File: config.mk
export PLATFORM = ihp-sg13g2
export DESIGN_NAME = mult_share_ctrl_flat
export DESIGN_NICKNAME = d
export VERILOG_FILES = /design/src/rtl/mult_pkg.sv /design/src/rtl/mult_share_ctrl_if.sv /design/src/rtl/rr_arbiter.sv /design/src/rtl/mult_share_ctrl.sv /design/src/flat_wrapper.sv
export SDC_FILE = /design/constraint.sdc
export NUM_CORES = 1
export LEC_CHECK = 0
export ABC_AREA = 1
export BUFFER_PORTS_ARGS = -buffer_cell sg13g2_buf_4
export CAP_MARGIN = 15
export CORE_ASPECT_RATIO = 0.75
export CORE_MARGIN = 20
export CORE_UTILIZATION = 50
export CTS_BUF_LIST = sg13g2_buf_16
export DETAILED_ROUTE_END_ITERATION = 10
export HOLD_SLACK_MARGIN = 0.12
export PLACE_DENSITY = 0.86
export SYNTH_ARGS = -nofsm -noshare
export SYNTH_HDL_FRONTEND = slang
export SYNTH_HIERARCHICAL = 1
export SYNTH_SLANG_ARGS = --single-unit
export TNS_END_PERCENT = 1
File: constraint.sdc
create_clock -name Clk -period 1.3 [get_ports Clk]
set_clock_uncertainty 0.1 [all_clocks]
set_input_delay 0.13 -clock Clk [delete_from_list [all_inputs] [get_ports Clk]]
set_output_delay 0.13 -clock Clk [all_outputs]
set_load 0.02 [all_outputs]
File: src/rtl/mult_pkg.sv
// Shared definitions for the multiplier-sharing controller: FSM state
// encoding, default sizes and a helper for index widths.
package mult_pkg;

    localparam int DEFAULT_WIDTH = 16;
    localparam int DEFAULT_NREQ  = 2;

    typedef enum logic [1:0] {
        IDLE  = 2'd0,
        ISSUE = 2'd1,
        WAIT  = 2'd2,
        RESP  = 2'd3
    } state_t;

    // Bits needed to hold a requester index (at least one bit).
    function automatic int idx_width(input int n);
        return (n > 1) ? $clog2(n) : 1;
    endfunction

endpackage

File: src/rtl/mult_share_ctrl_if.sv
// Bundle of requester-side and multiplier-side signals of the sharing
// controller. The controller uses the slave view; the environment the master.
interface mult_share_ctrl_if #(
    parameter int WIDTH = mult_pkg::DEFAULT_WIDTH,
    parameter int NREQ  = mult_pkg::DEFAULT_NREQ
);
    // Requester side
    logic [NREQ-1:0]       Req;
    logic [NREQ*WIDTH-1:0] Req_A;
    logic [NREQ*WIDTH-1:0] Req_B;
    logic [NREQ-1:0]       Gnt;
    logic                  Rsp_Valid;
    logic [2:0]            Rsp_Id;
    logic [2*WIDTH-1:0]    Rsp_Product;
    logic                  Rsp_Err;
    logic                  Busy;
    // Multiplier side
    logic [WIDTH-1:0]      Mul_Mcand;
    logic [WIDTH-1:0]      Mul_Mplier;
    logic                  Mul_St;
    logic                  Mul_Rst;
    logic                  Mul_Done;
    logic [2*WIDTH-1:0]    Mul_Product;

    modport slave (
        input  Req, Req_A, Req_B, Mul_Done, Mul_Product,
        output Gnt, Rsp_Valid, Rsp_Id, Rsp_Product, Rsp_Err, Busy,
               Mul_Mcand, Mul_Mplier, Mul_St, Mul_Rst
    );

    modport master (
        output Req, Req_A, Req_B, Mul_Done, Mul_Product,
        input  Gnt, Rsp_Valid, Rsp_Id, Rsp_Product, Rsp_Err, Busy,
               Mul_Mcand, Mul_Mplier, Mul_St, Mul_Rst
    );

endinterface

File: src/rtl/rr_arbiter.sv
// Combinational round-robin pick: the first asserted request at or after
// the pointer, wrapping around. Returns one-hot and index forms of the winner.
module rr_arbiter #(
    parameter int NREQ  = 2,
    parameter int IDX_W = 1
) (
    input  logic [NREQ-1:0]  req_i,
    input  logic [IDX_W-1:0] ptr_i,
    output logic [NREQ-1:0]  gnt_o,
    output logic [IDX_W-1:0] idx_o,
    output logic             any_o
);

    logic [IDX_W-1:0] cand;
    logic             found;

    // Scan requesters in priority order starting at the pointer.
    // NOTE: every output of a combinational block gets a default before any
    // branch; a path that leaves one unassigned would infer a latch.
    always_comb begin
        gnt_o = '0;
        idx_o = '0;
        found = 1'b0;
        cand  = '0;
        for (int off = 0; off < NREQ; off++) begin
            cand = IDX_W'((int'(ptr_i) + off) % NREQ);
            if (!found && req_i[cand]) begin
                found        = 1'b1;
                idx_o        = cand;
                gnt_o[cand]  = 1'b1;
            end
        end
        any_o = found;
    end

endmodule

File: src/rtl/mult_share_ctrl.sv
// Shares one shift-add multiplier between NREQ requesters: round-robin
// grant, operand capture, start pulse, wait for Done (with watchdog),
// then a one-cycle response tagged with the winner's index.
module mult_share_ctrl
    import mult_pkg::*;
#(
    parameter int WIDTH   = DEFAULT_WIDTH,
    parameter int NREQ    = DEFAULT_NREQ,
    parameter int MAX_CYC = 2 * WIDTH + 4
) (
    input  logic             Clk,
    input  logic             Reset,
    mult_share_ctrl_if.slave bus
);

    localparam int IDX_W = idx_width(NREQ);
    localparam int TMR_W = $clog2(MAX_CYC + 1);

    state_t             state_q,  state_d;
    logic [IDX_W-1:0]   ptr_q,    ptr_d;
    logic [IDX_W-1:0]   win_q,    win_d;
    logic [NREQ-1:0]    gnt_q,    gnt_d;
    logic [WIDTH-1:0]   mcand_q,  mcand_d;
    logic [WIDTH-1:0]   mplier_q, mplier_d;
    logic [TMR_W-1:0]   timer_q,  timer_d;
    logic [2*WIDTH-1:0] prod_q,   prod_d;
    logic               err_q,    err_d;
    logic               mul_rst;

    logic [NREQ-1:0]    arb_gnt;
    logic [IDX_W-1:0]   arb_idx;
    logic               arb_any;

    rr_arbiter #(
        .NREQ  (NREQ),
        .IDX_W (IDX_W)
    ) u_arb (
        .req_i (bus.Req),
        .ptr_i (ptr_q),
        .gnt_o (arb_gnt),
        .idx_o (arb_idx),
        .any_o (arb_any)
    );

    // Next-state and datapath updates for the IDLE/ISSUE/WAIT/RESP sequence.
    always_comb begin
        state_d  = state_q;
        ptr_d    = ptr_q;
        win_d    = win_q;
        gnt_d    = gnt_q;
        mcand_d  = mcand_q;
        mplier_d = mplier_q;
        timer_d  = timer_q;
        prod_d   = prod_q;
        err_d    = err_q;
        mul_rst  = 1'b0;
        case (state_q)
            IDLE: begin
                if (arb_any) begin
                    win_d = arb_idx;
                    gnt_d = arb_gnt;
                    for (int i = 0; i < NREQ; i++) begin
                        if (arb_idx == IDX_W'(i)) begin
                            mcand_d  = bus.Req_A[i*WIDTH +: WIDTH];
                            mplier_d = bus.Req_B[i*WIDTH +: WIDTH];
                        end
                    end
                    state_d = ISSUE;
                end
            end
            ISSUE: begin
                ptr_d   = (win_q == IDX_W'(NREQ - 1)) ? '0 : win_q + 1'b1;
                timer_d = '0;
                state_d = WAIT;
            end
            WAIT: begin
                timer_d = timer_q + 1'b1;
                // Done wins over a watchdog expiry in the same cycle.
                if (bus.Mul_Done) begin
                    prod_d  = bus.Mul_Product;
                    err_d   = 1'b0;
                    state_d = RESP;
                end else if (timer_q == TMR_W'(MAX_CYC)) begin
                    mul_rst = 1'b1;
                    prod_d  = '0;
                    err_d   = 1'b1;
                    state_d = RESP;
                end
            end
            RESP: begin
                state_d = IDLE;
            end
            default: begin
                state_d = IDLE;
            end
        endcase
    end

    // State and datapath registers with synchronous reset.
    // NOTE: sequential state uses non-blocking assignments so every register
    // samples the pre-edge values, independent of statement order.
    // NOTE: operand and result registers are reset as well, because they
    // reach ports that must read zero straight out of reset.
    always_ff @(posedge Clk) begin
        if (Reset) begin
            state_q  <= IDLE;
            ptr_q    <= '0;
            win_q    <= '0;
            gnt_q    <= '0;
            mcand_q  <= '0;
            mplier_q <= '0;
            timer_q  <= '0;
            prod_q   <= '0;
            err_q    <= 1'b0;
        end else begin
            state_q  <= state_d;
            ptr_q    <= ptr_d;
            win_q    <= win_d;
            gnt_q    <= gnt_d;
            mcand_q  <= mcand_d;
            mplier_q <= mplier_d;
            timer_q  <= timer_d;
            prod_q   <= prod_d;
            err_q    <= err_d;
        end
    end

    // Pulses are decoded from the state so each lasts exactly one cycle.
    assign bus.Gnt         = (state_q == ISSUE) ? gnt_q : '0;
    assign bus.Mul_St      = (state_q == ISSUE);
    assign bus.Mul_Rst     = mul_rst;
    assign bus.Mul_Mcand   = mcand_q;
    assign bus.Mul_Mplier  = mplier_q;
    assign bus.Busy        = (state_q != IDLE);
    assign bus.Rsp_Valid   = (state_q == RESP);
    assign bus.Rsp_Id      = (state_q == RESP) ? 3'(win_q) : 3'd0;
    assign bus.Rsp_Product = (state_q == RESP) ? prod_q : '0;
    assign bus.Rsp_Err     = (state_q == RESP) && err_q;

endmodule

File: src/flat_wrapper.sv
// flat-port wrapper written by rule: the top's interface ports become plain ports
module mult_share_ctrl_flat import mult_pkg::*;
#(
    parameter int WIDTH   = DEFAULT_WIDTH,
    parameter int NREQ    = DEFAULT_NREQ,
    parameter int MAX_CYC = 2 * WIDTH + 4
)
  (Clk, Reset, bus_Req, bus_Req_A, bus_Req_B, bus_Mul_Done, bus_Mul_Product, bus_Gnt, bus_Rsp_Valid, bus_Rsp_Id, bus_Rsp_Product, bus_Rsp_Err, bus_Busy, bus_Mul_Mcand, bus_Mul_Mplier, bus_Mul_St, bus_Mul_Rst);
  mult_share_ctrl_if #(.WIDTH(WIDTH), .NREQ(NREQ)) bus_i ();
  input  logic Clk;
  input  logic Reset;
  input wire logic [$bits(bus_i.Req)-1:0] bus_Req;
  input wire logic [$bits(bus_i.Req_A)-1:0] bus_Req_A;
  input wire logic [$bits(bus_i.Req_B)-1:0] bus_Req_B;
  input wire logic [$bits(bus_i.Mul_Done)-1:0] bus_Mul_Done;
  input wire logic [$bits(bus_i.Mul_Product)-1:0] bus_Mul_Product;
  output wire logic [$bits(bus_i.Gnt)-1:0] bus_Gnt;
  output wire logic [$bits(bus_i.Rsp_Valid)-1:0] bus_Rsp_Valid;
  output wire logic [$bits(bus_i.Rsp_Id)-1:0] bus_Rsp_Id;
  output wire logic [$bits(bus_i.Rsp_Product)-1:0] bus_Rsp_Product;
  output wire logic [$bits(bus_i.Rsp_Err)-1:0] bus_Rsp_Err;
  output wire logic [$bits(bus_i.Busy)-1:0] bus_Busy;
  output wire logic [$bits(bus_i.Mul_Mcand)-1:0] bus_Mul_Mcand;
  output wire logic [$bits(bus_i.Mul_Mplier)-1:0] bus_Mul_Mplier;
  output wire logic [$bits(bus_i.Mul_St)-1:0] bus_Mul_St;
  output wire logic [$bits(bus_i.Mul_Rst)-1:0] bus_Mul_Rst;
  assign bus_i.Req = bus_Req;
  assign bus_i.Req_A = bus_Req_A;
  assign bus_i.Req_B = bus_Req_B;
  assign bus_i.Mul_Done = bus_Mul_Done;
  assign bus_i.Mul_Product = bus_Mul_Product;
  assign bus_Gnt = bus_i.Gnt;
  assign bus_Rsp_Valid = bus_i.Rsp_Valid;
  assign bus_Rsp_Id = bus_i.Rsp_Id;
  assign bus_Rsp_Product = bus_i.Rsp_Product;
  assign bus_Rsp_Err = bus_i.Rsp_Err;
  assign bus_Busy = bus_i.Busy;
  assign bus_Mul_Mcand = bus_i.Mul_Mcand;
  assign bus_Mul_Mplier = bus_i.Mul_Mplier;
  assign bus_Mul_St = bus_i.Mul_St;
  assign bus_Mul_Rst = bus_i.Mul_Rst;
  mult_share_ctrl #(.WIDTH(WIDTH), .NREQ(NREQ), .MAX_CYC(MAX_CYC)) u_core (.Clk(Clk), .Reset(Reset), .bus(bus_i));
endmodule
==> results.ini, run 1 <==
[timing]
relSlewSlack_pct = 88.81
rsz0062_at_grt = true
drv_fanout = 1
setup_viol = 0
worstMarginPinSlew_ns = 0.2806
fmax_mhz = 772.4
fin_crit_ns = 1.295
slew_violations = 0
post-route-period-util_pct = 99.59
hold_viol = 0
fin_hold_ws_ns = 0.1658

[logic_synthesis]
yosys-top-cells-area = dfrbpq_1 (52%), a21oi_1 (9.6%), nor2b_1 (8.3%), a21oi_2 (6.0%), nand2_1 (5.2%)
ys_types = 23
yosys.area.top_type_share_pct = 51.77
synth_comb_area_leader = simple AND/OR/NAND/NOR gates
ys.flop_type = dfrbpq_1
syn_inst = 449
netlist_area_mm2 = 0.007287
synth-compound-area-share_pct = 20.32
yosysWarnings = 5
seq_area_frac_synth_pct = 51.77
synth-simple-area-share_pct = 21.02
synth_mux_area_share_pct = 0
yosysTopAreaCell = dfrbpq_1
avgSynthCellArea_um2 = 16.23
synth_xor_area_share_pct = 0
synth_seq_cells = 77

[detailed_routing]
via_count = 4960
wl_metal3_um = 9920
dr_wl_metal4_um = 1702
routedWlPerCell_um = 31.88
firstDrtPassIters = 4
drc = 0
final_antenna_net_count = 0
avgViaCountPerCell = 5.926
wl_metal2_um = 15030
drt-total-wl_um = 26690
drt_iter0_drc = 592

[clock_network]
clkTransAtPathRegs_ns = 0.02
cts_buffers = 17
cts_tree = built
cts.sink_count = 77
h-tree-depth = 4
clockRootBuffer = buf_16
clock_path_buffers = 2
postCtsSetupBuffers = 0
clock_latency_ns = 0.21

[cells_and_area]
fin_area_mm2 = 0.01293
final_cell_mix = buf_4 (177), dlygate4sd3_1 (97), tiehi (77), a21oi_1 (76), dfrbpq_1 (75)
area_growth_pct = 77.46
final_common_cell = buf_4
fin_nets = 937
nFillCells = 265
drive_above_1_share_pct = 34.77
antenna_cells = 0

[floorplan]
start_util_pct = 53.26
top_level_ports = 175
die_area_mm2 = 0.02593
core.rowCount = 26
taps = 0
coreArea_mm2 = 0.01368
die-width_um = 179.4
die_h_um = 144.5

[setup_path]
crit_fanout = 8
critPathLaunchType = input pin
rrSetupSlack_ns = 0.005
cp_top_family = buffers and inverters
crit_top_cell = nand2_1
criticalPathCategory = in2reg
cp_slowest_stage_delay_ns = 0.37
required_ns = 1.28
path_cells = dlygate4sd3_1 > buf_4 > inv_1 > nand2_1 > nand2_2 > buf_2 > nand2_1 > a21oi_2
cp.arrival_ns = 1.27
crit_buf_inv = 4
slowest_stage = dlygate4sd3_1
critPathCaptureType = register

[placed_design]
placed_area_mm2 = 0.01049
globalplace.congestion = 0.5922
dp_hpwl_um = 15590
io_buffers = 172

[global_route]
grt_overflow = 0
grt_first_pass_wirelength_um = 39330
antenna_found_initial = 0
grt_usage_pct = 13.66
grt_start_max_net_pins = 17
grt_pass1_vias = 4934

[power]
power_density_mw_per_mm2 = 578.4
leakage_uw = 0.2242
p_int_uw = 5966
p_sw_uw = 1513
pwr-share-clk_pct = 36.4
seqPwrFrac_pct = 47.2
ir_worst_vdd_mv = 7.029
p_sw_share_pct = 20.23
p_comb_share_pct = 16.4

[status]
violations = fanout limit
outcome = complete, but fails checks

[job]
drv_cap = 0

[min_path]
hold_class = in2reg

==> worst register-to-register path: stages, from the launching register on <==
cell and delay, ns:
dfrbpq_1 0.22, nand2_1 0.08, inv_1 0.05, nand3_1 0.11, nand2_1 0.10, nand2_2 0.17
buf_2 0.17, nand2_1 0.09, a21oi_2 0.07
==> registers in the layout, summed over array words and instances, names as in the netlist <==
signal	count
u_core/timer_q	6
u_core/bus.Mul_Mcand	16
u_core/err_q	1
u_core/gnt_q	2
u_core/prod_q	32
u_core/win_q	1
u_core/state_q	2
u_core/bus.Mul_Mplier	16
u_core/ptr_q	1
==> worst paths after layout <==
path / from / end / cells after the start
max: bus_Mul_Done / u_core/prod_q[3]$_SDFFE_PP0P_ / 8
min: bus_Req_B[9] / u_core/bus.Mul_Mplier[9]$_SDFFE_PP0P_ / 4
max reg2reg: u_core/timer_q[5]$_SDFFE_PP0P_ / u_core/prod_q[3]$_SDFFE_PP0P_ / 8
min reg2reg: u_core/win_q$_SDFFE_PP0P_ / u_core/ptr_q$_SDFFE_PP0P_ / 1
==> through the flow <==
step           power (uW)  TNS [ns]  worst slack [ns]  cells  util [%]
4_1_cts              7317         0           0.01582    837     94.06
3_3_place_gp         4440         0            0.1015    720     76.67
6_report             7479         0          0.005304    837     94.52
2_1_floorplan        3992         0            0.2601    526         -
5_1_grt              7628   -0.1049          -0.07412    837     94.52
3_5_place_dp         4471         0           0.09144    720     76.67
==> synth_stat cells (4+ instances only) <==
master / number
buf_1: 21
buf_8: 6
nand2_1: 52
buf_4: 4
o21ai_1: 37
a21oi_1: 77
nand2_2: 32
a21oi_2: 30
nor2b_1: 67
inv_1: 14
nor2_1: 13
dfrbpq_1: 77
==> cell families after synthesis <==
logic type / count (synthesis)
other cells: 2
simple gates: 174
compound gates: 145
flops: 77
buf+inv: 51
==> metal layers <==
metal	track usage [%]	share of wire [%]	vias to the layer above
Metal2	37.59	56	2453
Metal1	-	-	2235
Metal3	18.09	37	269
Metal4	0.9821	6.4	3
Metal5	0	0.12	-
==> power groups by stage <==
stage          logic [uW]  clock network, uW  registers (uW)
3_5_place_dp          929                  0            3540
5_1_grt              1290               2800            3540
4_1_cts              1120               2670            3520
3_3_place_gp          907                  0            3530
6_report             1220               2720            3530
2_1_floorplan         402                  0            3590
==> layout make-up <==
cell class / instances / area [um^2] / share of cell area, %
clock inverters: 3 / 16.33 / 0.1263
inverters: 17 / 108.9 / 0.8419
tie cells: 79 / 573.4 / 4.434
multi-input cells: 319 / 3035 / 23.47
flip-flops and latches: 77 / 3776 / 29.20
clock buffers: 17 / 771.1 / 5.963
repair buffers: 325 / 4650 / 35.96
==> what timing repair did <==
| action | in CTS | in global routing |
|---|---|---|
| resized for setup | 3 | 21 |
| endpoints found under the hold margin | 68 | 0 |
| hold buffers | 97 | 0 |
| endpoints found under the setup margin | 23 | 86 |
No activity file was read; power rests on OpenSTA's default activity.
==> inputs of run 2 (changes only) <==
--- a/config.mk
+++ b/config.mk
@@ -7,12 +7,12 @@
 export LEC_CHECK = 0
 export ABC_AREA = 1
 export BUFFER_PORTS_ARGS = -buffer_cell sg13g2_buf_4
-export CAP_MARGIN = 15
+export CAP_MARGIN = 5
 export CORE_ASPECT_RATIO = 0.75
 export CORE_MARGIN = 20
 export CORE_UTILIZATION = 50
-export CTS_BUF_LIST = sg13g2_buf_16
 export DETAILED_ROUTE_END_ITERATION = 10
+export GPL_TIMING_DRIVEN = 0
 export HOLD_SLACK_MARGIN = 0.12
 export PLACE_DENSITY = 0.86
 export SYNTH_ARGS = -nofsm -noshare
==> results.ini, run 2 (synthesized netlist as in run 1, its figures left out) <==
[status]
outcome = complete, but fails checks  ; unchanged
violations = fanout limit, setup timing  ; was fanout limit

[cells_and_area]
drive_above_1_share_pct = 38.95  ; was 34.77%
final_cell_mix = buf_4 (191), dlygate4sd3_1 (102), tiehi (77), dfrbpq_1 (72), a21oi_1 (67)  ; was buf_4 (177), dlygate4sd3_1 (97), tiehi (77), a21oi_1 (76), dfrbpq_1 (75)
fin_nets = 960  ; was 937
top_register = u_core/prod_q  ; unchanged
stdcell_count = 860  ; was 837
largest_reg_flops = 32  ; unchanged
antenna_cells = 0  ; unchanged
fin_area_mm2 = 0.01341  ; was 0.01293 mm^2
fin_util_pct = 98.02  ; was 94.52%
final_common_cell = buf_4  ; unchanged
area_growth_pct = 84.04  ; was 77.46%

[detailed_routing]
via_count = 5831  ; was 4,960
drt_iter0_drc = 826  ; was 592
firstDrtPassIters = 4  ; unchanged
drc = 0  ; unchanged
dr_wl_metal4_um = 6546  ; was 1702 um
final_antenna_net_count = 0  ; unchanged
avgViaCountPerCell = 6.780  ; was 5.926
routedWlPerCell_um = 41.36  ; was 31.88 um
wl_metal2_um = 16540  ; was 15,030 um
wl_metal3_um = 12280  ; was 9920 um
drt-total-wl_um = 35570  ; was 26,690 um

[global_route]
grt_overflow = 0  ; unchanged
grt_pass1_vias = 5323  ; was 4,934
grt_first_pass_wirelength_um = 44150  ; was 39,330 um
grt_usage_pct = 15.51  ; was 13.66%
antenna_found_initial = 0  ; unchanged
grt_start_max_net_pins = 17  ; unchanged

[timing]
fmax_mhz = 724.2  ; was 772.4 MHz
hold_viol = 0  ; unchanged
post-route-period-util_pct = 106.2  ; was 99.59%
rsz0062_at_grt = true  ; unchanged
slew_violations = 0  ; unchanged
fin_crit_ns = 1.381  ; was 1.295 ns
setup_viol = 47  ; was 0
drv_fanout = 1  ; unchanged
relSlewSlack_pct = 89.47  ; was 88.81%
worstMarginPinSlew_ns = 0.2640  ; was 0.2806 ns
fin_ws_ns = -0.08090  ; was 0.005304 ns

[clock_network]
cts_tree = built  ; unchanged
clkTransAtPathRegs_ns = 0.03  ; was 0.02 ns
clockRootBuffer = buf_8  ; was buf_16
h-tree-depth = 4  ; unchanged
cts.sink_count = 77  ; unchanged
clock_latency_ns = 0.30  ; was 0.21 ns
clock_path_buffers = 2  ; unchanged
cts_buffers = 17  ; unchanged

[power]
power_density_mw_per_mm2 = 577.8  ; was 578.4 mW/mm^2
ir_worst_vdd_mv = 8.254  ; was 7.029 mV
leakage_uw = 0.2299  ; was 0.2242 uW

[setup_path]
critPathLaunchType = register  ; was input pin
cp.arrival_ns = 1.15  ; was 1.27 ns
rrSetupSlack_ns = -0.04  ; was 0.005 ns
required_ns = 1.07  ; was 1.28 ns
crit_fanout = 4  ; was 8
critPathCaptureType = primary output  ; was register
criticalPathCategory = reg2out  ; was in2reg

[floorplan]
start_util_pct = 53.26  ; unchanged
die_h_um = 144.5  ; unchanged
coreArea_mm2 = 0.01368  ; unchanged
top_level_ports = 175  ; unchanged
die-width_um = 179.4  ; unchanged
die_area_mm2 = 0.02593  ; unchanged
core.rowCount = 26  ; unchanged
taps = 0  ; unchanged

[placed_design]
place_inst = 729  ; was 720
placed_area_mm2 = 0.01057  ; was 0.01049 mm^2
dp_hpwl_um = 16420  ; was 15,590 um
io_buffers = 172  ; unchanged
globalplace.congestion = 0.5890  ; was 0.5922

[min_path]
hold_class = reg2reg  ; was in2reg

[job]
drv_cap = 0  ; unchanged

run 2: area by class of cell:
class / count / area (um^2)
flip-flops and latches: 77 / 3781
tie cells: 79 / 573.4
fillers: 96 / 270.3
clock inverters: 3 / 16.33
repair buffers: 314 / 4648
multi-input cells: 319 / 3135
plain buffers: 34 / 397.4
inverters: 17 / 108.9
clock buffers: 17 / 749.3
run 2: power breakdown:
part	internal, uW	switching, uW
registers	3440	99.9
clock network	1850	914
logic	704	738
run 2: critical path: stages, from the launching register on:
cell and delay [ns]:
dfrbpq_1 0.23, nor2_2 0.08, nand3_1 0.20, buf_1 0.13, nor3_2 0.09, buf_4 0.13
run 2: what timing repair did:
| item | in CTS | in global routing |
|---|---|---|
| gates resized for setup | 30 | 58 |
| endpoints found under the setup margin | 86 | 89 |
| gates cloned | 0 | 0 |
| hold buffers | 102 | 1 |
| setup buffers | 6 | 3 |
| pin swaps | 4 | 4 |
| hold endpoints to repair | 71 | 1 |
run 2: stage by stage:
step / setup slack (ns) / total power (uW) / hold WS [ns] / TNS [ns]
after floorplan: 0.2601 / 3992 / 0.1389 / 0
after global placement: 0.08981 / 4434 / 0.1535 / 0
after global routing: -0.1290 / 7873 / 0.1864 / -3.930
after CTS: 0.0005569 / 7376 / 0.1854 / 0
final: -0.08090 / 7749 / 0.1816 / -1.250
after detailed placement: -0.2138 / 4506 / 0.1756 / -8.640
run 2: metal layers:
metal   up-vias  share of wire (%)  GRT usage, %
Metal4       41                 18         2.743
Metal2     2761                 47         41.47
Metal1     2283                  -             -
Metal3      746                 35         20.18
Metal5        -               0.55             0
run 2: worst paths after layout:
check / to / cells after the start / start
hold reg to reg: u_core/ptr_q$_SDFFE_PP0P_ / 1 / u_core/win_q$_SDFFE_PP0P_
hold / removal: u_core/ptr_q$_SDFFE_PP0P_ / 1 / u_core/win_q$_SDFFE_PP0P_
setup / recovery: bus_Mul_Rst / 5 / u_core/timer_q[3]$_SDFFE_PP0P_
setup reg to reg: u_core/bus.Mul_Mplier[11]$_SDFFE_PP0P_ / 9 / u_core/state_q[0]$_SDFFE_PP0P_
